The PDK used here is IHP SG13G2 with a modified .lib file: the timing, capacitance and power values were changed, while the .lef, .gds and wire RC files are unchanged. All results below are for the modified .lib, and differ from what the original PDK gives.

`src/rtl/ar_request_fifo_v2_if.sv`:
```
// AR channel bundle: valid/ready handshake plus id/addr/len/size/burst/qos payload.
// valid/ready: a beat transfers on a clock edge where valid and ready are both 1; payload is held while valid & ~ready.
interface ar_if #(
    parameter int ID_WIDTH    = 8,
    parameter int ADDR_WIDTH  = 32,
    parameter int LEN_WIDTH   = 8,
    parameter int SIZE_WIDTH  = 3,
    parameter int BURST_WIDTH = 2,
    parameter int QOS_WIDTH   = 4
);
    logic                   valid;
    logic                   ready;
    logic [ID_WIDTH-1:0]    id;
    logic [ADDR_WIDTH-1:0]  addr;
    logic [LEN_WIDTH-1:0]   len;
    logic [SIZE_WIDTH-1:0]  size;
    logic [BURST_WIDTH-1:0] burst;
    logic [QOS_WIDTH-1:0]   qos;

    modport receiver (input valid, id, addr, len, size, burst, qos, output ready);
    modport sender   (output valid, id, addr, len, size, burst, qos, input ready);
endinterface

```
`src/rtl/ar_request_fifo_v2.sv`:
```
// In-order AR request FIFO, any DEPTH >= 2, with occupancy/almost_full/high-water-mark outputs.
// Define AR_FIFO_BYPASS_EN to let an empty queue forward ar_in straight to ar_out in the same cycle.
module ar_request_fifo_v2 #(
    parameter int ID_WIDTH    = 8,
    parameter int ADDR_WIDTH  = 32,
    parameter int LEN_WIDTH   = 8,
    parameter int SIZE_WIDTH  = 3,
    parameter int BURST_WIDTH = 2,
    parameter int QOS_WIDTH   = 4,
    parameter int DEPTH       = 8,
    parameter int AF_THRESH   = 6,
    localparam int PTR_W      = (DEPTH > 2) ? $clog2(DEPTH) : 1,
    localparam int CNT_W      = $clog2(DEPTH + 1)
) (
    input  logic             clk,
    input  logic             rst_n,
    ar_if.receiver           ar_in,
    ar_if.sender             ar_out,
    input  logic             flush,
    output logic [CNT_W-1:0] level,
    output logic             almost_full,
    output logic [CNT_W-1:0] hwm
);
    localparam int PW = ID_WIDTH + ADDR_WIDTH + LEN_WIDTH + SIZE_WIDTH + BURST_WIDTH + QOS_WIDTH;

    logic [PW-1:0]    mem [DEPTH];
    logic [PTR_W-1:0] wr_ptr, rd_ptr;
    logic [CNT_W-1:0] count, count_next, hwm_next;
    logic [PW-1:0]    in_payload, out_payload;
    logic             count_zero, count_full, in_ready, out_valid;
    logic             bypass, push, pop, wr_en, rd_en;

    assign in_payload = {ar_in.id, ar_in.addr, ar_in.len, ar_in.size, ar_in.burst, ar_in.qos};
    assign count_zero = (count == '0);
    assign count_full = (count == CNT_W'(DEPTH));
    assign in_ready   = ~count_full & ~flush;

`ifdef AR_FIFO_BYPASS_EN
    // Empty queue: ar_out mirrors ar_in combinationally.
    assign bypass      = count_zero & ~flush;
    assign out_valid   = (bypass & ar_in.valid) | (~count_zero & ~flush);
    assign out_payload = bypass ? in_payload : mem[rd_ptr];
`else
    assign bypass      = 1'b0;
    assign out_valid   = ~count_zero & ~flush;
    assign out_payload = mem[rd_ptr];
`endif

    assign ar_in.ready  = in_ready;
    assign ar_out.valid = out_valid;
    assign {ar_out.id, ar_out.addr, ar_out.len, ar_out.size, ar_out.burst, ar_out.qos} = out_payload;

    assign push  = ar_in.valid & in_ready;
    assign pop   = out_valid & ar_out.ready;
    // A bypassed transfer never touches storage.
    assign wr_en = push & ~(bypass & pop);
    assign rd_en = pop & ~bypass;

    always_comb begin
        count_next = count;
        if (flush) begin
            count_next = '0;
        end else begin
            case ({wr_en, rd_en})
                2'b10:   count_next = count + CNT_W'(1);
                2'b01:   count_next = count - CNT_W'(1);
                default: count_next = count;
            endcase
        end
        hwm_next = (count_next > hwm) ? count_next : hwm;
    end

    always_ff @(posedge clk or negedge rst_n) begin
        if (!rst_n) begin
            wr_ptr <= '0;
            rd_ptr <= '0;
            count  <= '0;
            hwm    <= '0;
        end else begin
            count <= count_next;
            hwm   <= hwm_next;
            if (flush) begin
                wr_ptr <= '0;
                rd_ptr <= '0;
            end else begin
                if (wr_en) wr_ptr <= (wr_ptr == PTR_W'(DEPTH - 1)) ? '0 : wr_ptr + PTR_W'(1);
                if (rd_en) rd_ptr <= (rd_ptr == PTR_W'(DEPTH - 1)) ? '0 : rd_ptr + PTR_W'(1);
            end
        end
    end

    always_ff @(posedge clk) begin
        if (wr_en) mem[wr_ptr] <= in_payload;
    end

    assign level       = count;
    assign almost_full = (count >= CNT_W'(AF_THRESH));
endmodule

```
`src/flat_wrapper.sv`:
```
// flat-port wrapper written by rule: the top's interface ports become plain ports
module ar_request_fifo_v2_flat 
#(
    parameter int ID_WIDTH    = 8,
    parameter int ADDR_WIDTH  = 32,
    parameter int LEN_WIDTH   = 8,
    parameter int SIZE_WIDTH  = 3,
    parameter int BURST_WIDTH = 2,
    parameter int QOS_WIDTH   = 4,
    parameter int DEPTH       = 8,
    parameter int AF_THRESH   = 6,
    localparam int PTR_W      = (DEPTH > 2) ? $clog2(DEPTH) : 1,
    localparam int CNT_W      = $clog2(DEPTH + 1)
)
  (clk, rst_n, flush, level, almost_full, hwm, ar_in_valid, ar_in_id, ar_in_addr, ar_in_len, ar_in_size, ar_in_burst, ar_in_qos, ar_in_ready, ar_out_valid, ar_out_id, ar_out_addr, ar_out_len, ar_out_size, ar_out_burst, ar_out_qos, ar_out_ready);
  ar_if #(.ID_WIDTH(ID_WIDTH), .ADDR_WIDTH(ADDR_WIDTH), .LEN_WIDTH(LEN_WIDTH), .SIZE_WIDTH(SIZE_WIDTH), .BURST_WIDTH(BURST_WIDTH), .QOS_WIDTH(QOS_WIDTH)) ar_in_i ();
  ar_if #(.ID_WIDTH(ID_WIDTH), .ADDR_WIDTH(ADDR_WIDTH), .LEN_WIDTH(LEN_WIDTH), .SIZE_WIDTH(SIZE_WIDTH), .BURST_WIDTH(BURST_WIDTH), .QOS_WIDTH(QOS_WIDTH)) ar_out_i ();
  input  logic clk;
  input  logic rst_n;
  input  logic flush;
  output logic [CNT_W-1:0] level;
  output logic almost_full;
  output logic [CNT_W-1:0] hwm;
  input wire logic [$bits(ar_in_i.valid)-1:0] ar_in_valid;
  input wire logic [$bits(ar_in_i.id)-1:0] ar_in_id;
  input wire logic [$bits(ar_in_i.addr)-1:0] ar_in_addr;
  input wire logic [$bits(ar_in_i.len)-1:0] ar_in_len;
  input wire logic [$bits(ar_in_i.size)-1:0] ar_in_size;
  input wire logic [$bits(ar_in_i.burst)-1:0] ar_in_burst;
  input wire logic [$bits(ar_in_i.qos)-1:0] ar_in_qos;
  output wire logic [$bits(ar_in_i.ready)-1:0] ar_in_ready;
  output wire logic [$bits(ar_out_i.valid)-1:0] ar_out_valid;
  output wire logic [$bits(ar_out_i.id)-1:0] ar_out_id;
  output wire logic [$bits(ar_out_i.addr)-1:0] ar_out_addr;
  output wire logic [$bits(ar_out_i.len)-1:0] ar_out_len;
  output wire logic [$bits(ar_out_i.size)-1:0] ar_out_size;
  output wire logic [$bits(ar_out_i.burst)-1:0] ar_out_burst;
  output wire logic [$bits(ar_out_i.qos)-1:0] ar_out_qos;
  input wire logic [$bits(ar_out_i.ready)-1:0] ar_out_ready;
  assign ar_in_i.valid = ar_in_valid;
  assign ar_in_i.id = ar_in_id;
  assign ar_in_i.addr = ar_in_addr;
  assign ar_in_i.len = ar_in_len;
  assign ar_in_i.size = ar_in_size;
  assign ar_in_i.burst = ar_in_burst;
  assign ar_in_i.qos = ar_in_qos;
  assign ar_in_ready = ar_in_i.ready;
  assign ar_out_valid = ar_out_i.valid;
  assign ar_out_id = ar_out_i.id;
  assign ar_out_addr = ar_out_i.addr;
  assign ar_out_len = ar_out_i.len;
  assign ar_out_size = ar_out_i.size;
  assign ar_out_burst = ar_out_i.burst;
  assign ar_out_qos = ar_out_i.qos;
  assign ar_out_i.ready = ar_out_ready;
  ar_request_fifo_v2 #(.ID_WIDTH(ID_WIDTH), .ADDR_WIDTH(ADDR_WIDTH), .LEN_WIDTH(LEN_WIDTH), .SIZE_WIDTH(SIZE_WIDTH), .BURST_WIDTH(BURST_WIDTH), .QOS_WIDTH(QOS_WIDTH), .DEPTH(DEPTH), .AF_THRESH(AF_THRESH)) u_core (.clk(clk), .rst_n(rst_n), .ar_in(ar_in_i), .ar_out(ar_out_i), .flush(flush), .level(level), .almost_full(almost_full), .hwm(hwm));
endmodule
```
`config.mk`:
```
export PLATFORM = ihp-sg13g2
export DESIGN_NAME = ar_request_fifo_v2_flat
export DESIGN_NICKNAME = d
export VERILOG_FILES = /design/src/rtl/ar_request_fifo_v2_if.sv /design/src/rtl/ar_request_fifo_v2.sv /design/src/flat_wrapper.sv
export SDC_FILE = /design/constraint.sdc
export NUM_CORES = 1
export LEC_CHECK = 0
export BUFFER_PORTS_ARGS = -buffer_cell sg13g2_buf_2
export CAP_MARGIN = 20
export CORE_MARGIN = 18
export CORE_UTILIZATION = 55
export DETAILED_ROUTE_END_ITERATION = 7
export HOLD_SLACK_MARGIN = 0.05
export LIB_FILES = /design/modified/sg13g2_stdcell_typ_1p20V_25C.lib
export PLACE_DENSITY_LB_ADDON = 0.2
export SLEW_MARGIN = 20
export SYNTH_ARGS = -nofsm -noshare
export SYNTH_HDL_FRONTEND = slang
export SYNTH_SLANG_ARGS = --single-unit
```
`constraint.sdc`:
```
create_clock -name clk -period 4.85 [get_ports clk]
set_input_delay 0.485 -clock clk [delete_from_list [all_inputs] [get_ports clk]]
set_output_delay 0.485 -clock clk [all_outputs]
set_load 0.05 [all_outputs]
```
`ihp-sg13g2_excerpts/config.mk`:
```
# Some lines of ihp-sg13g2/config.mk
# The design's config.mk overrides what is set with ?=.
export DONT_USE_CELLS += \
sg13g2_lgcp_1 \
sg13g2_sighold \
sg13g2_slgcp_1 \
sg13g2_dfrbp_2
export IO_PLACER_V ?= Metal2
export IO_PLACER_H ?= Metal3
export CORE_MARGIN ?= 17.5
export PLACE_DENSITY ?= 0.65
export MIN_ROUTING_LAYER    ?= Metal2
export MAX_ROUTING_LAYER    ?= Metal5
```
`ihp-sg13g2_excerpts/tech.lef`:
```
# Some lines of ihp-sg13g2/lef/sg13g2_tech.lef
LAYER Metal2
  TYPE ROUTING ;
  DIRECTION VERTICAL ;
  PITCH 0.48 ;
  WIDTH 0.20 ;
END Metal2
LAYER Metal3
  TYPE ROUTING ;
  DIRECTION HORIZONTAL ;
  PITCH 0.42 ;
  WIDTH 0.20 ;
END Metal3
LAYER Metal4
  TYPE ROUTING ;
  DIRECTION VERTICAL ;
  PITCH 0.48 ;
  WIDTH 0.20 ;
END Metal4
LAYER Metal5
  TYPE ROUTING ;
  DIRECTION HORIZONTAL ;
  PITCH 0.42 ;
  WIDTH 0.20 ;
END Metal5
# Some lines of ihp-sg13g2/lef/sg13g2_stdcell.lef
SITE CoreSite
  CLASS CORE ;
  SIZE 0.48 BY 3.78 ;
END CoreSite
```
`ihp-sg13g2_excerpts/setRC.tcl`:
```
# Some lines of ihp-sg13g2/setRC.tcl
# kohm/um and pF/um, for estimates until the routed wires are extracted.
set_layer_rc -layer Metal2 -resistance 2.53519E-03 -capacitance 1.69121E-04
set_layer_rc -layer Metal3 -resistance 1.54329E-03 -capacitance 1.82832E-04
set_layer_rc -layer Metal4 -resistance 6.31424E-04 -capacitance 1.66454E-04
set_layer_rc -layer Metal5 -resistance 6.84051E-04 -capacitance 8.57431E-05
set_wire_rc -signal -resistance 2.07259E-03 -capacitance 1.73072E-04
set_wire_rc -clock -resistance 2.48603E-03 -capacitance 1.44812E-04
```
`ihp-sg13g2_excerpts/modified/cells.lib`:
```
/* modified .lib (not the original values) */
/* Excerpt of the modified library that the flow read. Cells: for some kinds of gate, the type with
   the most instances after synthesis (run 1). It also covers part of the worst setup path after
   layout (run 1). Delay tables are given for some arcs of that path, cut to the rows and columns
   near its slews and loads. Where several tables fit an arc's edges, the slowest sets its delay;
   tables that set no delay on this path are left out. The other tables are samples, cut to their
   first index points. Everything else is left out. */
/* /design/modified/sg13g2_stdcell_typ_1p20V_25C.lib (modified) */
library (sg13g2_stdcell_typ_1p20V_25C) {
  delay_model : table_lookup;
  capacitive_load_unit (1,pf);
  leakage_power_unit : "1pW";
  time_unit : "1ns";
  voltage_unit : "1V";
  nom_voltage : 1.2;
  power_lut_template (POWER_7x7ds1) {
    variable_1 : input_transition_time;
    variable_2 : total_output_net_capacitance;
  }
  lu_table_template (TIMING_DELAY_7x7ds1) {
    variable_1 : input_net_transition;
    variable_2 : total_output_net_capacitance;
  }
  power_lut_template (passive_POWER_7x1ds1) {
    variable_1 : input_transition_time;
  }
  cell (sg13g2_a21oi_1) {
    area : 9.072;
    cell_leakage_power : 82.4234;
    pin (Y) {
      direction : "output";
      function : "!((A1*A2)+B1)";
      max_capacitance : 0.3;
    }
    pin (A1) {
      direction : "input";
      capacitance : 0.00427977;
    }
    pin (A2) {
      direction : "input";
      capacitance : 0.00433028;
    }
    pin (B1) {
      direction : "input";
      capacitance : 0.00408717;
    }
  }
  cell (sg13g2_a21oi_2) {
    area : 14.5152;
    pin (Y) {
      direction : "output";
      function : "!((A1*A2)+B1)";
      max_capacitance : 0.6;
      timing () {
        related_pin : "A1";
        timing_sense : negative_unate;
        timing_type : combinational;
        cell_rise (TIMING_DELAY_7x7ds1) {
          index_1 ("0.0966, 0.174");
          index_2 ("0.001, 0.0468");
          values ( \
            "0.11306, 0.3543", \
            "0.134803, 0.399875" \
          );
        }
      }
    }
    pin (A1) {
      direction : "input";
      capacitance : 0.00825452;
    }
    pin (A2) {
      direction : "input";
      capacitance : 0.008634;
    }
    pin (B1) {
      direction : "input";
      capacitance : 0.00800896;
    }
  }
  cell (sg13g2_and2_1) {
    area : 9.072;
    cell_leakage_power : 97.7031;
    pin (X) {
      direction : "output";
      function : "(A*B)";
      max_capacitance : 0.3;
      timing () {
        related_pin : "A";
        timing_sense : positive_unate;
        timing_type : combinational;
        cell_rise (TIMING_DELAY_7x7ds1) {
          index_1 ("0.0186, 0.0966, 0.174");
          index_2 ("0.001, 0.0234");
          values ( \
            "0.0762421, 0.155344", \
            "0.11326, 0.193482", \
            "0.137553, 0.218724" \
          );
        }
      }
    }
    pin (A) {
      direction : "input";
      capacitance : 0.00355958;
    }
    pin (B) {
      direction : "input";
      capacitance : 0.00355057;
    }
  }
  cell (sg13g2_buf_1) {
    area : 7.2576;
    cell_leakage_power : 69.4997;
    pin (X) {
      direction : "output";
      function : "A";
      max_capacitance : 0.3;
      timing () {
        related_pin : "A";
        timing_sense : positive_unate;
        timing_type : combinational;
        cell_rise (TIMING_DELAY_7x7ds1) {
          index_1 ("0.0966, 0.174, 0.3294");
          index_2 ("0.039, 0.0648");
          values ( \
            "0.202519, 0.277925", \
            "0.22506, 0.300593", \
            "0.258495, 0.333687" \
          );
        }
      }
      internal_power () {
        related_pin : "A";
        rise_power (POWER_7x7ds1) {
          index_1 ("0.0186, 0.0966");
          index_2 ("0.001, 0.0234, 0.039");
          values ( \
            "0.00577156, 0.00618566, 0.00617503", \
            "0.00549748, 0.0058369, 0.00591447" \
          );
        }
      }
    }
    pin (A) {
      direction : "input";
      capacitance : 0.002535;
    }
  }
  cell (sg13g2_dfrbpq_1) {
    area : 48.9888;
    cell_leakage_power : 229.732;
    pin (Q) {
      direction : "output";
      function : "IQ";
      max_capacitance : 0.3;
      timing () {
        related_pin : "CLK";
        timing_sense : non_unate;
        timing_type : rising_edge;
        cell_rise (TIMING_DELAY_7x7ds1) {
          index_1 ("0.0186, 0.0966");
          index_2 ("0.039, 0.0648");
          values ( \
            "0.532393, 0.676851", \
            "0.609299, 0.753038" \
          );
        }
      }
    }
    pin (CLK) {
      direction : "input";
      capacitance : 0.00360058;
      internal_power () {
        rise_power (passive_POWER_7x1ds1) {
          index_1 ("0.0186, 0.0966");
          values ( \
            "0.0140294, 0.0135388" \
          );
        }
      }
    }
    pin (D) {
      direction : "input";
      capacitance : 0.00184551;
    }
    pin (RESET_B) {
      direction : "input";
      capacitance : 0.00661266;
    }
    ff (IQ,IQN) {
      clear : "RESET_B'";
      clocked_on : "CLK";
      next_state : "D";
    }
  }
  cell (sg13g2_inv_1) {
    area : 5.4432;
    cell_leakage_power : 34.0217;
    pin (Y) {
      direction : "output";
      function : "!(A)";
      max_capacitance : 0.3;
      timing () {
        related_pin : "A";
        timing_sense : negative_unate;
        timing_type : combinational;
        cell_fall (TIMING_DELAY_7x7ds1) {
          index_1 ("0.174, 0.3294, 0.6408");
          index_2 ("0.001, 0.0234, 0.039");
          values ( \
            "0.0977892, 0.294676, 0.380574", \
            "0.124098, 0.39351, 0.504319", \
            "0.160179, 0.539498, 0.689639" \
          );
        }
      }
    }
    pin (A) {
      direction : "input";
      capacitance : 0.00346961;
    }
  }
  cell (sg13g2_mux2_1) {
    area : 18.144;
    cell_leakage_power : 98.5356;
    pin (X) {
      direction : "output";
      function : "(!S*A0)+(S*A1)";
      max_capacitance : 0.3;
      timing () {
        related_pin : "S";
        timing_sense : negative_unate;
        timing_type : combinational;
        when : "(A0 * !A1)";
        cell_fall (TIMING_DELAY_7x7ds1) {
          index_1 ("0.174, 0.3294, 0.6408");
          index_2 ("0.001, 0.0234, 0.039");
          values ( \
            "0.251246, 0.336899, 0.384216", \
            "0.290917, 0.376692, 0.423879", \
            "0.348942, 0.434749, 0.48206" \
          );
        }
      }
      internal_power () {
        related_pin : "S";
        rise_power (POWER_7x7ds1) {
          index_1 ("0.0186, 0.0966");
          index_2 ("0.001, 0.0234");
          values ( \
            "0.0087137, 0.00907908", \
            "0.00862601, 0.00897286" \
          );
        }
      }
    }
    pin (A0) {
      direction : "input";
      capacitance : 0.00269713;
    }
    pin (A1) {
      direction : "input";
      capacitance : 0.00279807;
    }
    pin (S) {
      direction : "input";
      capacitance : 0.0048988;
    }
  }
  cell (sg13g2_nand2_1) {
    area : 7.2576;
    cell_leakage_power : 38.9979;
    pin (Y) {
      direction : "output";
      function : "!(A*B)";
      max_capacitance : 0.3;
      timing () {
        related_pin : "A";
        timing_sense : negative_unate;
        timing_type : combinational;
        cell_rise (TIMING_DELAY_7x7ds1) {
          index_1 ("0.0186, 0.0966, 0.174");
          index_2 ("0.001, 0.0234");
          values ( \
            "0.036576, 0.139845", \
            "0.070366, 0.208516", \
            "0.0872287, 0.262926" \
          );
        }
      }
    }
    pin (A) {
      direction : "input";
      capacitance : 0.0032611;
    }
    pin (B) {
      direction : "input";
      capacitance : 0.00336528;
    }
  }
  cell (sg13g2_nor2_1) {
    area : 7.2576;
    cell_leakage_power : 65.5096;
    pin (Y) {
      direction : "output";
      function : "!(A+B)";
      max_capacitance : 0.3;
    }
    pin (A) {
      direction : "input";
      capacitance : 0.0040441;
    }
    pin (B) {
      direction : "input";
      capacitance : 0.00388235;
    }
  }
  cell (sg13g2_nor2_2) {
    area : 10.8864;
    pin (Y) {
      direction : "output";
      function : "!(A+B)";
      max_capacitance : 0.3;
      timing () {
        related_pin : "A";
        timing_sense : negative_unate;
        timing_type : combinational;
        cell_fall (TIMING_DELAY_7x7ds1) {
          index_1 ("0.3294, 0.6408, 1.263");
          index_2 ("0.0234, 0.039");
          values ( \
            "0.187829, 0.230181", \
            "0.255657, 0.315498", \
            "0.345881, 0.43213" \
          );
        }
      }
    }
    pin (A) {
      direction : "input";
      capacitance : 0.00771842;
    }
    pin (B) {
      direction : "input";
      capacitance : 0.00745375;
    }
  }
  cell (sg13g2_o21ai_1) {
    area : 9.072;
    cell_leakage_power : 78.5168;
    pin (Y) {
      direction : "output";
      function : "!((A1+A2)*B1)";
      max_capacitance : 0.3;
      timing () {
        related_pin : "A1";
        timing_sense : negative_unate;
        timing_type : combinational;
        cell_rise (TIMING_DELAY_7x7ds1) {
          index_1 ("0.0186, 0.0966");
          index_2 ("0.001, 0.0234, 0.039");
          values ( \
            "0.100262, 0.33544, 0.496476", \
            "0.143022, 0.384048, 0.545508" \
          );
        }
      }
    }
    pin (A1) {
      direction : "input";
      capacitance : 0.0034727;
    }
    pin (A2) {
      direction : "input";
      capacitance : 0.00344082;
    }
    pin (B1) {
      direction : "input";
      capacitance : 0.00330592;
    }
  }
  cell (sg13g2_or2_1) {
    area : 9.072;
    cell_leakage_power : 52.8517;
    pin (X) {
      direction : "output";
      function : "(A+B)";
      max_capacitance : 0.3;
      timing () {
        related_pin : "A";
        timing_sense : positive_unate;
        timing_type : combinational;
        cell_rise (TIMING_DELAY_7x7ds1) {
          index_1 ("0.0186, 0.0966, 0.174");
          index_2 ("0.001, 0.0234, 0.039");
          values ( \
            "0.0918777, 0.199416, 0.270212", \
            "0.152455, 0.260846, 0.331728", \
            "0.19152, 0.301328, 0.372144" \
          );
        }
      }
    }
    pin (A) {
      direction : "input";
      capacitance : 0.00333281;
    }
    pin (B) {
      direction : "input";
      capacitance : 0.00310111;
    }
  }
  cell (sg13g2_tiehi) {
    area : 7.2576;
    cell_leakage_power : 32.517;
    pin (L_HI) {
      direction : "output";
      function : "1";
    }
  }
  cell (sg13g2_xor2_1) {
    area : 14.5152;
    cell_leakage_power : 134.916;
    pin (X) {
      direction : "output";
      function : "(A^B)";
      max_capacitance : 0.3;
      timing () {
        related_pin : "A";
        timing_sense : non_unate;
        timing_type : combinational;
        cell_rise (TIMING_DELAY_7x7ds1) {
          index_1 ("0.0186, 0.0966, 0.174");
          index_2 ("0.001, 0.0234, 0.039");
          values ( \
            "0.0904383, 0.293627, 0.432791", \
            "0.134503, 0.344601, 0.484218", \
            "0.161469, 0.38751, 0.528295" \
          );
        }
      }
    }
    pin (A) {
      direction : "input";
      capacitance : 0.00833064;
    }
    pin (B) {
      direction : "input";
      capacitance : 0.00744663;
    }
  }
}
```
# results with the modified .lib
After elaboration in Yosys (flattened, before gate mapping)
Memory sizes are Yosys's and may differ from the RTL's.
Index checks and enable logic that the tools add are counted.
{ "word_totals": {"output_inout_bits": 68, "regBits": 14, "n_memories": 1, "ram_bits": 456} }
{ "memory_table": {"columns": ["memory", "depth", "word_bits", "rd", "rd_clocked_by_memory_dff", "wr", "line_no", "source"], "rows": [
  ["u_core.mem", 8, 57, 1, 0, 1, "ar_request_fifo_v2.sv:26", "logic [PW-1:0] mem [DEPTH];"]
]} }
{ "classes": {"bitwise": 7, "muxes": 10, "order_cmp": 2, "n_eq_ne": 5, "n_reduce_logical": 3, "add_sub_neg": 4} }
{ "ops": {"columns": ["cell", "n"], "rows": [
  ["3-bit 2-to-1 mux", 6],
  ["4-bit one-hot mux with 2 select lines", 1],
  ["3-bit by 1-bit adder with 3-bit output, second input constant", 2],
  ["3-bit == test, second input constant", 2],
  ["4-bit by 1-bit adder with 4-bit output, second input constant", 1],
  ["1-bit bitwise AND", 4],
  ["4-bit == test, second input constant", 1],
  ["4-bit by 3-bit greater-or-equal comparator with 1-bit output, second input constant", 1],
  ["4-bit greater-than comparator", 1],
  ["4-bit zero test", 1],
  ["4-bit 2-to-1 mux", 1],
  ["2-bit nonzero test", 2],
  ["4-bit by 1-bit subtractor with 4-bit output, second input constant", 1],
  ["1-bit NOT", 3],
  ["2-bit by 1-bit == test with 1-bit output, second input constant", 1],
  ["2-bit == test, second input constant", 1],
  ["1-bit 2-to-1 mux", 2]
]} }

Logic depth before layout (Yosys ltp)
Gate-level depths: netlist (run 1).
{ "logic_depth": {"ltp_word": 8, "ltp_mapped": 10, "ltp_nobuf": 8} }

Worst setup path before layout (run 1)
No wires, ideal clock.
{ "synth_path": {"path_kind": "flip-flop to flip-flop", "from": "reg u_core.count[0], in the netlist u_core.level[0]", "to": "reg u_core.hwm[1]", "path_stages_with_launch": 10, "slack_ns": 1.985, "arrival_time_ns": 2.599, "cell_sequence": "dfrbpq_1 buf_16 nor2b_2 nand3_1 a221oi_1 nand2b_1 o21ai_1 a21o_1 a21o_2 mux2_1"} }
{ "synth_via": {"elab_chain_len": 8, "word_cells_on_any_way": 15, "cone_classes": "add/sub: 2; order compare: 1; eq/ne: 3; mux: 2; bitwise: 6; reduce/logical: 1"} }
{ "synth_lines": {"columns": ["element", "line_no", "source"], "rows": [
  ["start: declaration", "ar_request_fifo_v2.sv:28", "logic [CNT_W-1:0] count, count_next, hwm_next;"],
  ["start signal: assignment", "ar_request_fifo_v2.sv:80", "count <= count_next;"],
  ["4-bit == test / 4-bit zero test (equally long branches)", "ar_request_fifo_v2.sv:35, ar_request_fifo_v2.sv:34", null],
  ["1-bit NOT (on tied branches)", "ar_request_fifo_v2.sv:36, ar_request_fifo_v2.sv:45", null],
  ["1-bit bitwise AND (on tied branches)", "ar_request_fifo_v2.sv:36, ar_request_fifo_v2.sv:45", null],
  ["1-bit bitwise AND (on tied branches)", "ar_request_fifo_v2.sv:53, ar_request_fifo_v2.sv:54", null],
  ["2-bit by 1-bit == test with 1-bit output / 2-bit == test (equally long branches)", "ar_request_fifo_v2.sv:64", "case ({wr_en, rd_en})"],
  ["4-bit one-hot mux with 2 select lines (*)", "ar_request_fifo_v2.sv:64", null],
  ["4-bit 2-to-1 mux (*)", "ar_request_fifo_v2.sv:61", "if (flush) begin"],
  ["4-bit greater-than comparator", "ar_request_fifo_v2.sv:70", "hwm_next = (count_next > hwm) ? count_next : hwm;"],
  ["end signal: assignment", "ar_request_fifo_v2.sv:81", "hwm <= hwm_next;"],
  ["end: declaration", "ar_request_fifo_v2.sv:22", "output logic [CNT_W-1:0] hwm"]
]} }
Every way passes the cells marked *; elsewhere a longest branch is shown, timed or not.
A chain may end at the register's enable or synchronous reset.

Final worst setup path (run 1)
{ "layout_path": {"from": "reg u_core.count[0], in the netlist u_core.level[0]", "to": "mem u_core.mem[0][49] (netlist bit)"} }
{ "layout_via": {"elab_chain_len": 6} }
{ "layout_lines": {"columns": ["element", "line_no", "source"], "rows": [
  ["4-bit == test", "ar_request_fifo_v2.sv:35", "assign count_full = (count == CNT_W'(DEPTH));"],
  ["1-bit NOT", "ar_request_fifo_v2.sv:36", "assign in_ready = ~count_full & ~flush;"],
  ["1-bit bitwise AND", "ar_request_fifo_v2.sv:36", null],
  ["1-bit bitwise AND", "ar_request_fifo_v2.sv:53", "assign push = ar_in.valid & in_ready;"],
  ["1-bit 2-to-1 mux", "ar_request_fifo_v2.sv:93", "if (wr_en) mem[wr_ptr] <= in_payload;"],
  ["1-bit 2-to-1 mux (implied by the code)", "ar_request_fifo_v2.sv:93", null],
  ["end: declaration", "ar_request_fifo_v2.sv:26", null]
]} }
No other way between the ends.

Cells and area after synthesis (run 1), for the excerpt's cell types
{ "synth_cell_usage": {"columns": ["cell_type", "n", "total_area_um2"], "rows": [
  ["mux2_1", 516, 9362.3],
  ["dfrbpq_1", 470, 23024.7],
  ["buf_1", 135, 979.8],
  ["nand2_1", 8, 58.1],
  ["nor2_1", 8, 58.1],
  ["inv_1", 8, 43.5],
  ["a21oi_1", 7, 63.5],
  ["o21ai_1", 6, 54.4],
  ["and2_1", 5, 45.4],
  ["or2_1", 5, 45.4],
  ["xor2_1", 3, 43.5],
  ["nor2_2", 2, 21.8],
  ["a21oi_2", 1, 14.5],
  ["tiehi", 1, 7.3],
  ["other types (20)", 174, 5118.3],
  ["total", 1349, 38940.6]
]} }

Cell delays on the worst setup path of the routed design (run 1)
With extracted wires. A load is pins plus wire; the timer also models wire resistance, so a delay can differ from the table's value at that load.
{ "layout_launch": {"path_kind": "flip-flop to flip-flop", "launch_clk_at_ns": 0.4417} }
{ "layout_arcs": {"columns": ["cell_type", "arc", "edges", "wire_delay_in_ns", "input_slew_ns", "fanout", "output_load_pF", "cell_delay_ns", "out_arrival_ns"], "rows": [
  ["dfrbpq_1", "CLK -> Q", "rise -> rise", 0.0000, 0.0276, 8, 0.0430, 0.5634, 1.0052],
  ["nor2_2", "A -> Y", "rise -> fall", 0.0005, 0.3600, 4, 0.0239, 0.1958, 1.2015],
  ["a21oi_2", "A1 -> Y", "fall -> rise", 0.0002, 0.1334, 5, 0.0255, 0.2583, 1.4601],
  ["nor2b_1", "B_N -> Y", "rise -> rise", 0.0002, 0.2233, 5, 0.0239, 0.3174, 1.7778],
  ["inv_1", "A -> Y", "rise -> fall", 0.0002, 0.2518, 2, 0.0090, 0.1946, 1.9726],
  ["nor3_1", "C -> Y", "fall -> rise", 0.0001, 0.1437, 8, 0.0650, 0.7817, 2.7543],
  ["buf_2", "A -> X", "rise -> rise", 0.0007, 0.9603, 7, 0.0515, 0.3520, 3.1070],
  ["buf_1", "A -> X", "rise -> rise", 0.0014, 0.1316, 7, 0.0463, 0.2333, 3.3418],
  ["mux2_1", "S -> X", "rise -> fall", 0.0011, 0.2031, 1, 0.0055, 0.2757, 3.6185]
]} }
{ "layout_path_end": {"arrival_time_ns": 3.6186, "required_time_ns": 5.0411, "slack_ns": 1.4225} }

# results with the modified .lib
==> impl_metrics.yaml, run 1 <==
clock_tree:
  clock_latency_ps: 450
  postCtsHoldBufs: 0
  htree_levels: 4
  numCtsBuffers: 76
  clock-root-buffer: "buf_8"
  cts.sinks: 470
  clkSlewWorstSetupHoldPaths_ps: 30
  cts.path.max_buffers: 3
  postCtsResizedCells: 0
  cts_setup_buffers: 0
  tritoncts: "done"
global_routing:
  grt_use_metal2: 0.215
  overflow: 0
  grt_use_metal3: 0.147
  grt_pass1_wl_um: 96100
  grt_max_degree: 17
  grtUsagemetal4: 0
  grt_util_all_layers: 0.0890
  grt_pass1_vias: 13300
  antenna_found_initial: 0
  top_usage_layer: "Metal2"
setup_path:
  r2r_slack_ps: 1420
  worstPathMaxFanout: 8
  arrival_ps: 3620
  end_kind: "flip-flop"
  cp-start-kind: "flip-flop"
  crit_type: "flip-flop to flip-flop"
  required_ps: 5040
worst_hold_path:
  hp-class: "input pin to flip-flop"
synth:
  synthMuxAreaShare: 0.352
  yosys_register_bits: 470
  synth_compound_area_frac: 0.00638
  ys_warn_count: 1
  synth_comb_area_leader: "multiplexers"
  syn_avg_cell_area_um2: 28.9
  syn-cell-area_mm2: 0.0389
  ys_seq_area_frac: 0.591
  synth-simple-area-share: 0.0130
  synthDistinctLibCells: 34
  synth_xor_area_frac: 0.00149
  netlist_instances: 1349
  ys.flop_type: "dfrbpq_1"
routing:
  firstDrtPassIters: 4
  dr_wl_metal3_um: 27900
  drcViolationCount: 0
  metal2_length_um: 33400
  ant_nets: 0
  drt-total-wl_um: 62100
  vias_per_cell: 5.92
  avgRoutedWirePerCell_um: 31.3
  dr_wl_metal4_um: 737
  routed-via-count: 11700
  drt-initial-drc-count: 452
floorplanning:
  pin_count: 130
  tap_cells: 0
  core_mm2: 0.0702
  fp.dieArea_mm2: 0.0913
  start_util: 0.554
  fp-row-count: 70
  die_h_um: 302
  die_w_um: 302
pwr:
  power_frac_comb: 0.096
  clockPowerShare: 0.295
  seq_power_share: 0.610
  power.switching_w: 0.00214
  ir_drop_v: 0.00396
  p_leak_nw: 985
  p_sw_frac: 0.167
  p_per_area_mw_per_mm2: 276
  power.internal_w: 0.0107
timing:
  drv_fanout: 1
  rsz0062_at_grt: "no"
  max_freq_mhz: 292
  slew-limit-headroom: 0.617
  slew_viol_final: 0
  post-route-period-util: 0.707
  holdWs_ps: 373
  hold_viol: 0
  finalSetupViolCount: 0
  setup_tns_ps: 0
  worst-slew-pin-transition_ps: 960
  min_period_ps: 3430
  clock_skew_ps: 7.34
finish:
  layout-drive-gt1-share: 0.116
  postLayoutCoreUtil: 0.664
  nets: 2039
  fillers: 2952
  area_growth_syn_to_layout_pct: 19.8
  antenna_cells: 0
place:
  gp_congestion: 0.488
  dp_hpwl_um: 45600
  portBuffers: 129
status:
  status: "complete, but fails checks"
  violations: "max-fanout violations"
job:
  max_cap_violations: 0
## power groups by stage
stage | Clock (W) | Combinational (W) | Sequential, W
after floorplan | 0 | 0.000994 | 0.00782
after global placement | 0 | 0.00122 | 0.00789
after detailed placement | 0 | 0.00124 | 0.00790
after CTS | 0.00382 | 0.00125 | 0.00785
after global routing | 0.00396 | 0.00132 | 0.00789
final | 0.00379 | 0.00123 | 0.00784
## routing by layer
metal | part of all wire | up-vias
Metal2 | 0.54 | 5397
Metal5 | 0 | -
Metal4 | 0.012 | 0
Metal3 | 0.45 | 86
Metal1 | - | 6237
## final cells by class
type | count | area (um2) | area share
Inverter | 8 | 43.5 | 0.000934
Tie cell | 456 | 3310 | 0.0709
Clock buffer | 81 | 3650 | 0.0783
Multi-Input combinational cell | 712 | 14500 | 0.311
Clock inverter | 1 | 7.26 | 0.000156
Timing Repair Buffer | 253 | 2090 | 0.0448
Sequential cell | 470 | 23000 | 0.494
## cells in the mapped netlist, types with 3 or more instances
library cell / number / share of area
nand2_1: 8 / 0.0015
nor2_1: 8 / 0.0015
buf_2: 12 / 0.0028
a21oi_1: 7 / 0.0016
buf_8: 4 / 0.0024
nor2b_2: 3 / 0.00098
o21ai_1: 6 / 0.0014
xor2_1: 3 / 0.0011
dfrbpq_1: 470 / 0.59
a21o_1: 4 / 0.0013
nor2b_1: 4 / 0.00093
and2_1: 5 / 0.0012
nand2b_1: 5 / 0.0012
inv_1: 8 / 0.0011
buf_1: 135 / 0.025
nand3_1: 5 / 0.0012
nor3_1: 5 / 0.0012
mux4_1: 114 / 0.11
mux2_1: 516 / 0.24
or2_1: 5 / 0.0012
buf_4: 5 / 0.0019
## critical path, stage by stage, from the launching register on
cell and delay [ps]:
dfrbpq_1 560, nor2_2 200, a21oi_2 260, nor2b_1 320, inv_1 190, nor3_1 780, buf_2 350, buf_1 230
mux2_1 280
## cell usage in the layout (no fill, tap or decap)
cell      Yosys  routed
a22oi_1       2       2
xnor2_1       1       1
buf_2        12     140
mux2_1      516     516
a221oi_1      2       2
nor2b_2       3       3
buf_16        2      80
and2_1        5       5
nand2b_1      5       5
mux4_1      114     114
o21ai_1       6       6
nor2_1        8       8
a21o_2        1       1
inv_2         0       1
nand3_1       5       5
inv_1         8       8
or3_1         1       1
buf_1       135     113
nand3b_1      1       1
and4_1        1       1
xor2_1        3       3
tiehi         1     456
and3_1        1       1
nand2_1       8       8
nor3_1        5       5
a21oi_2       1       1
nand2b_2      1       1
nor2_2        2       2
dfrbpq_1    470     470
nor2b_1       4       4
or2_1         5       5
a21o_1        4       4
buf_8         4       1
a21oi_1       7       7
## worst paths after layout
check | startpoint | to | cells after the start
max | u_core.level[0]$_DFF_PN0_ | u_core.mem[0][49]$_DFFE_PP_ | 8
min | ar_in_len[7] | u_core.mem[7][16]$_DFFE_PP_ | 2
max reg2reg | u_core.level[0]$_DFF_PN0_ | u_core.mem[0][49]$_DFFE_PP_ | 8
min reg2reg | u_core.mem[0][13]$_DFFE_PP_ | u_core.mem[0][13]$_DFFE_PP_ | 1
max in group asynchronous | rst_n | u_core.rd_ptr[0]$_DFFE_PN0P_ | 2
min in group asynchronous | rst_n | u_core.hwm[0]$_DFFE_PN0N_ | 1
## per-stage QoR
| step | instance area, um2 | worst slack (ps) | total power (W) | instances |
|---|---|---|---|---|
| after detailed placement | 43000 | 1390 | 0.00914 | 1899 |
| after global routing | 46600 | 1110 | 0.0132 | 1981 |
| final | 46600 | 1420 | 0.0129 | 1981 |
| after floorplan | 42200 | 1990 | 0.00881 | 1804 |
| after global placement | 43000 | 1370 | 0.00911 | 1899 |
| after CTS | 46600 | 1410 | 0.0129 | 1981 |
## sequential cells by signal, indices dropped and copies added, names as in the netlist
name	count
u_core.mem	456
u_core.hwm	4
u_core.level	4
u_core.rd_ptr	3
u_core.wr_ptr	3
## logic make-up after synthesis
| family | count (synthesis) |
|---|---|
| and+or+nand+nor | 55 |
| DFF | 470 |
| xor gates and xnor gates | 4 |
| muxes | 630 |
| AOI/OAI and AO/OA | 23 |
| other | 1 |
| buffers and inverters | 166 |
No activity file was read; power rests on OpenSTA's default activity.
==> run 2: changes to the inputs <==
--- a/config.mk
+++ b/config.mk
@@ -5,6 +5,7 @@
 export SDC_FILE = /design/constraint.sdc
 export NUM_CORES = 1
 export LEC_CHECK = 0
+export ABC_AREA = 1
 export BUFFER_PORTS_ARGS = -buffer_cell sg13g2_buf_2
 export CAP_MARGIN = 20
 export CORE_MARGIN = 18
==> constraint.sdc (replaced) <==
create_clock -name clk -period 3.39 [get_ports clk]
set_input_delay 0.339 -clock clk [delete_from_list [all_inputs] [get_ports clk]]
set_output_delay 0.339 -clock clk [all_outputs]
set_load 0.05 [all_outputs]
# results with the modified .lib
==> run 2 against run 1 <==
Effect of this change: the flow still finishes with violations (max-fanout violations); clock-buffer cell count did not move; critical path depth rose by 1; cell count rose by 54%; core utilization rose by 2.7 points; non-clock buffer count rose by 171; clock power rose by 43%; synthesized area fell by 0.76%; worst setup slack got worse by 1200 ps; largest power group unchanged.
==> impl_metrics.yaml, run 2 <==
status:
  status: "complete, but fails checks"
  violations: "max-fanout violations"
synth:
  synth_top_area_share: 0.596
  synth_area_leaders: "dfrbpq_1, a21oi_1, nor2_1"
  synth_most_common_cell: "dfrbpq_1"
  syn_avg_cell_area_um2: 17.0
  ys_warn_count: 1
  synth_top_cell_by_area: "dfrbpq_1"
  ys.flop_type: "dfrbpq_1"
  syn-cell-area_mm2: 0.0386
  yosys_register_bits: 470
  netlist_instances: 2279
  yosys-top-cells-count: "dfrbpq_1, nor2_1, a21oi_1"
  ys_seq_area_frac: 0.596
  synthDistinctLibCells: 30
finish:
  area_growth_syn_to_layout_pct: 23.3
  antenna_cells: 0
  design_area_mm2: 0.0477
  layout-drive-gt1-share: 0.0952
  layout_common_cells: "dfrbpq_1, tiehi, nor2_1"
  top_register: "u_core.mem"
  nets: 3115
  instances_no_fill: 3057
  final_common_cell: "dfrbpq_1"
  largest_reg_flops: 456
timing:
  slew_viol_final: 0
  worst-slew-pin-transition_ps: 529
  hold_viol: 0
  rsz0062_at_grt: "no"
  max_freq_mhz: 318
  finalSetupViolCount: 0
  setup_tns_ps: 0
  min_period_ps: 3140
  fin_ws_ps: 249
  drv_fanout: 1
  clock_skew_ps: 5.67
  slew-limit-headroom: 0.789
  post-route-period-util: 0.927
routing:
  drt-initial-drc-count: 1097
  routed-via-count: 18000
  avgRoutedWirePerCell_um: 26.3
  vias_per_cell: 5.90
  drcViolationCount: 0
  firstDrtPassIters: 5
  drt-total-wl_um: 80300
  ant_nets: 0
global_routing:
  grt_pass1_vias: 18200
  overflow: 0
  grt_max_degree: 17
  grt_pass1_wl_um: 125000
  grt_util_all_layers: 0.115
  antenna_found_initial: 0
place:
  gp_congestion: 0.496
  dp_cells: 2975
  place_area_mm2: 0.0440
  dp_slack_ps: 344
  portBuffers: 129
  dp_hpwl_um: 61500
setup_path:
  cp-start-kind: "flip-flop"
  ff2ff_path_depth: 13
  crit_cells: 9
  path_delay_family: "buffers and inverters"
  cp_cell_sequence: "inv_1 > buf_1 > buf_1 > buf_1 > o21ai_1 > a21oi_1 > a221oi_1 > a22oi_1 > buf_2"
  worstPathMaxFanout: 8
  r2r_slack_ps: 320
  arrival_ps: 2800
  end_kind: "output port"
  r2r-start: "u_core.level[2]$_DFF_PN0_"
  cpPeakStageDelay_ps: 350
  r2r_end: "u_core.mem[7][30]$_DFFE_PP_"
  crit_type: "flip-flop to output port"
  required_ps: 3050
  crit_buf_inv: 5
  cp_common_cell: "buf_1"
  cpMaxStageDelayCell: "dfrbpq_1"
clock_tree:
  tritoncts: "done"
  clkSlewWorstSetupHoldPaths_ps: 30
  clock-root-buffer: "buf_8"
  clock_latency_ps: 450
  cts.path.max_buffers: 3
  numCtsBuffers: 76
  cts.sinks: 470
  htree_levels: 4
  cts_setup_buffers: 0
floorplanning:
  fp.dieArea_mm2: 0.0906
  die_w_um: 301
  tap_cells: 0
  core_mm2: 0.0690
  pin_count: 130
  start_util: 0.560
  fp-row-count: 69
  die_h_um: 301
pwr:
  p_total_w: 0.0221
  p_per_area_mw_per_mm2: 464
  p_leak_nw: 930
  ir_drop_v: 0.00895
job:
  max_cap_violations: 0
worst_hold_path:
  hp-class: "input pin to flip-flop"
  hold_depth: 3
  hp-start: "ar_in_addr[21]"
  min_to: "u_core.mem[4][38]$_DFFE_PP_"
==> run 2: final cells by class <==
class / count / area (um2)
clock buffer: 81 / 3650
clock inverter: 1 / 7.26
fill: 3201 / 21300
inverter: 155 / 865
multi-input combinational: 1470 / 13300
sequential: 470 / 23000
tie: 456 / 3310
timing repair buffer: 424 / 3530
==> run 2: what timing repair did <==
item                                    4_1_cts  5_1_grt
gates resized for setup                       0        2
endpoints found under the hold margin         0        0
endpoints found under the setup margin        0        8
hold buffers                                  0        0
==> run 2: metrics by stage <==
| stage | util | hold slack [ps] |
|---|---|---|
| floorplan | - | 532 |
| global placement | 0.638 | 580 |
| detailed placement | 0.638 | 586 |
| CTS | 0.691 | 125 |
| global route | 0.691 | 134 |
| finish | 0.691 | 174 |
==> run 2: worst max path at each step <==
stage	startpoint	to	slack, ps
after floorplan	u_core.level[2]$_DFF_PN0_	u_core.hwm[0]$_DFFE_PN0N_	180
after global placement	u_core.level[2]$_DFF_PN0_	u_core.mem[1][24]$_DFFE_PP_	480
after detailed placement	u_core.level[2]$_DFF_PN0_	u_core.mem[7][15]$_DFFE_PP_	340
after CTS	u_core.rd_ptr[2]$_DFFE_PN0P_	ar_out_addr[3]	60
after global routing	u_core.rd_ptr[1]$_DFFE_PN0P_	ar_out_len[4]	2
final	u_core.rd_ptr[1]$_DFFE_PN0P_	ar_out_len[4]	250
==> run 2: tightest hold or removal path, delay by kind of cell <==
family	cells	cell delay [ps]
compound gates	1	70
buf+inv	1	70
simple gates	1	60
==> run 2: kinds of logic (layout without fill, tap and decap cells) <==
kind of cell    after synthesis  after routing  synth area share
simple gates                681            681             0.135
compound gates              765            765             0.197
mux                          24             24            0.0113
buf+inv                     338            661            0.0608
other cells                   1            456          0.000188
flops                       470            470             0.596
==> run 2: metal layers <==
layer   global-route usage  vias to the layer above  wire length [um]
Metal5                   0                        -                12
Metal4             0.00118                        4              2760
Metal3               0.185                      468             35500
Metal2               0.285                     8335             42000
Metal1                   -                     9234                 -
==> run 2: where the power goes <==
| group | internal, W | switching (W) | total (W) |
|---|---|---|---|
| combinational | 0.00132 | 0.00222 | 0.00354 |
| clock | 0.00349 | 0.00194 | 0.00543 |
| sequential | 0.0125 | 0.000684 | 0.0132 |
| total | 0.0173 | 0.00484 | 0.0221 |
==> run 3: changes to the inputs <==
--- a/config.mk
+++ b/config.mk
@@ -6,14 +6,14 @@
 export NUM_CORES = 1
 export LEC_CHECK = 0
 export ABC_AREA = 1
-export BUFFER_PORTS_ARGS = -buffer_cell sg13g2_buf_2
+export BUFFER_PORTS_ARGS = -buffer_cell sg13g2_buf_4
 export CAP_MARGIN = 20
 export CORE_MARGIN = 18
 export CORE_UTILIZATION = 55
 export DETAILED_ROUTE_END_ITERATION = 7
 export HOLD_SLACK_MARGIN = 0.05
 export LIB_FILES = /design/modified/sg13g2_stdcell_typ_1p20V_25C.lib
-export PLACE_DENSITY_LB_ADDON = 0.2
+export PLACE_DENSITY = 0.76
 export SLEW_MARGIN = 20
 export SYNTH_ARGS = -nofsm -noshare
 export SYNTH_HDL_FRONTEND = slang
# results with the modified .lib
==> run 3 against run 2 <==
Effect of this change: fmax is 1.3% lower; sequential power is essentially flat; clock-buffer cell count unchanged; largest power group unchanged; highest routed layer unchanged; critical path type unchanged; sequential cell count did not move; design area increased by 1.8%; the flow still finishes with violations (max-fanout violations); combinational power rose by 5.9%; critical endpoint is now ar_out_addr[22]; sequential share of layout area fell by 0.86 points.
==> impl_metrics.yaml, run 3 (synthesized netlist as in run 2, its figures left out) <==
floorplanning:
  fp-row-count: 69
  die_w_um: 301
  start_util: 0.560
  core_mm2: 0.0690
  fp.dieArea_mm2: 0.0906
  tap_cells: 0
  die_h_um: 301
  pin_count: 130
routing:
  vias_per_cell: 5.96
  drt-total-wl_um: 80400
  avgRoutedWirePerCell_um: 26.3
  routed-via-count: 18300
  ant_nets: 0
  drt-initial-drc-count: 1138
  drcViolationCount: 0
  firstDrtPassIters: 5
clock_tree:
  tritoncts: "done"
  cts_setup_buffers: 0
  cts.path.max_buffers: 3
  numCtsBuffers: 76
  clock_latency_ps: 450
  clkSlewWorstSetupHoldPaths_ps: 30
  cts.sinks: 470
  clock-root-buffer: "buf_8"
  htree_levels: 4
finish:
  final_common_cell: "dfrbpq_1"
  antenna_cells: 0
  top_register: "u_core.mem"
  layout_common_cells: "dfrbpq_1, tiehi, nor2_1"
  design_area_mm2: 0.0485
  nets: 3121
  largest_reg_flops: 456
  area_growth_syn_to_layout_pct: 25.6
  layout-drive-gt1-share: 0.100
pwr:
  p_per_area_mw_per_mm2: 460
  p_leak_nw: 915
  ir_drop_v: 0.00599
timing:
  slew-limit-headroom: 0.800
  finalSetupViolCount: 0
  max_freq_mhz: 314
  clock_skew_ps: 5.54
  post-route-period-util: 0.939
  setup_tns_ps: 0
  worst-slew-pin-transition_ps: 502
  slew_viol_final: 0
  rsz0062_at_grt: "no"
  hold_viol: 0
  min_period_ps: 3180
  drv_fanout: 1
setup_path:
  cp-start-kind: "flip-flop"
  required_ps: 3050
  end_kind: "output port"
  crit_type: "flip-flop to output port"
  worstPathMaxFanout: 7
  arrival_ps: 2840
place:
  gp_congestion: 0.502
  dp_hpwl_um: 60400
  portBuffers: 129
  place_area_mm2: 0.0448
global_routing:
  antenna_found_initial: 0
  grt_max_degree: 17
  grt_util_all_layers: 0.115
  overflow: 0
  grt_pass1_vias: 18500
  grt_pass1_wl_um: 126000
worst_hold_path:
  hp-class: "input pin to flip-flop"
job:
  max_cap_violations: 0
status:
  status: "complete, but fails checks"
  violations: "max-fanout violations"
## run 3: changes by cell type in the layout (fill, tap and decap cells not counted), sizes merged
| cell | previous run | this run |
|---|---|---|
| buf | 505 | 511 |
## run 3: worst paths after layout
path	start	end	slack, ps	cells after the start
worst max-delay path	u_core.rd_ptr[1]$_DFFE_PN0P_	ar_out_addr[22]	210	9
worst min-delay path	flush	u_core.level[0]$_DFF_PN0_	160	2
worst max register to register	u_core.level[0]$_DFF_PN0_	u_core.mem[7][11]$_DFFE_PP_	300	12
worst min register to register	u_core.mem[0][19]$_DFFE_PP_	u_core.mem[0][19]$_DFFE_PP_	600	2
max in group asynchronous	rst_n	u_core.rd_ptr[1]$_DFFE_PN0P_	2700	2
min in group asynchronous	rst_n	u_core.level[2]$_DFF_PN0_	230	1
## run 3: per-layer routing
layer | up-vias | GRT usage | wire [um]
Metal5 | - | 0 | 2
Metal4 | 2 | 0.00212 | 3110
Metal3 | 542 | 0.179 | 34400
Metal2 | 8452 | 0.290 | 43000
Metal1 | 9266 | - | -
## run 3: where the power goes
part           total, W  switching [W]  internal (W)
clock network   0.00542        0.00193       0.00349
logic           0.00375        0.00226       0.00150
registers        0.0132       0.000682        0.0125
total            0.0223        0.00487        0.0175
## run 3: layout make-up
type | count | area (um2)
repair buffers | 430 | 4380
tie cells | 456 | 3310
multi-input cells | 1470 | 13300
clock buffers | 81 | 3650
clock inverters | 1 | 7.26
fillers | 3144 | 20500
inverters | 155 | 869
flip-flops and latches | 470 | 23000
## run 3: critical path: stages, from the launching register on
cell	delay (ps)
dfrbpq_1	390
inv_2	250
buf_1	200
buf_1	240
buf_1	250
o21ai_1	130
a21oi_1	220
a221oi_1	210
a22oi_1	280
buf_4	210
## run 3: timing repair
item / CTS / global route
gates resized for setup: 0 / 9
hold buffers: 0 / 0
setup endpoints to repair: 0 / 42
## run 3: stage by stage
stage               power [W]  std cells  setup slack [ps]   util  hold slack, ps
finish                 0.0223       3063               206  0.703             158
global route           0.0230       3063              11.0  0.703             115
CTS                    0.0224       3063              23.3  0.703             111
detailed placement     0.0169       2981              59.9  0.650             587
global placement       0.0168       2980               425  0.650             579
floorplan              0.0157       2734               179      -             532
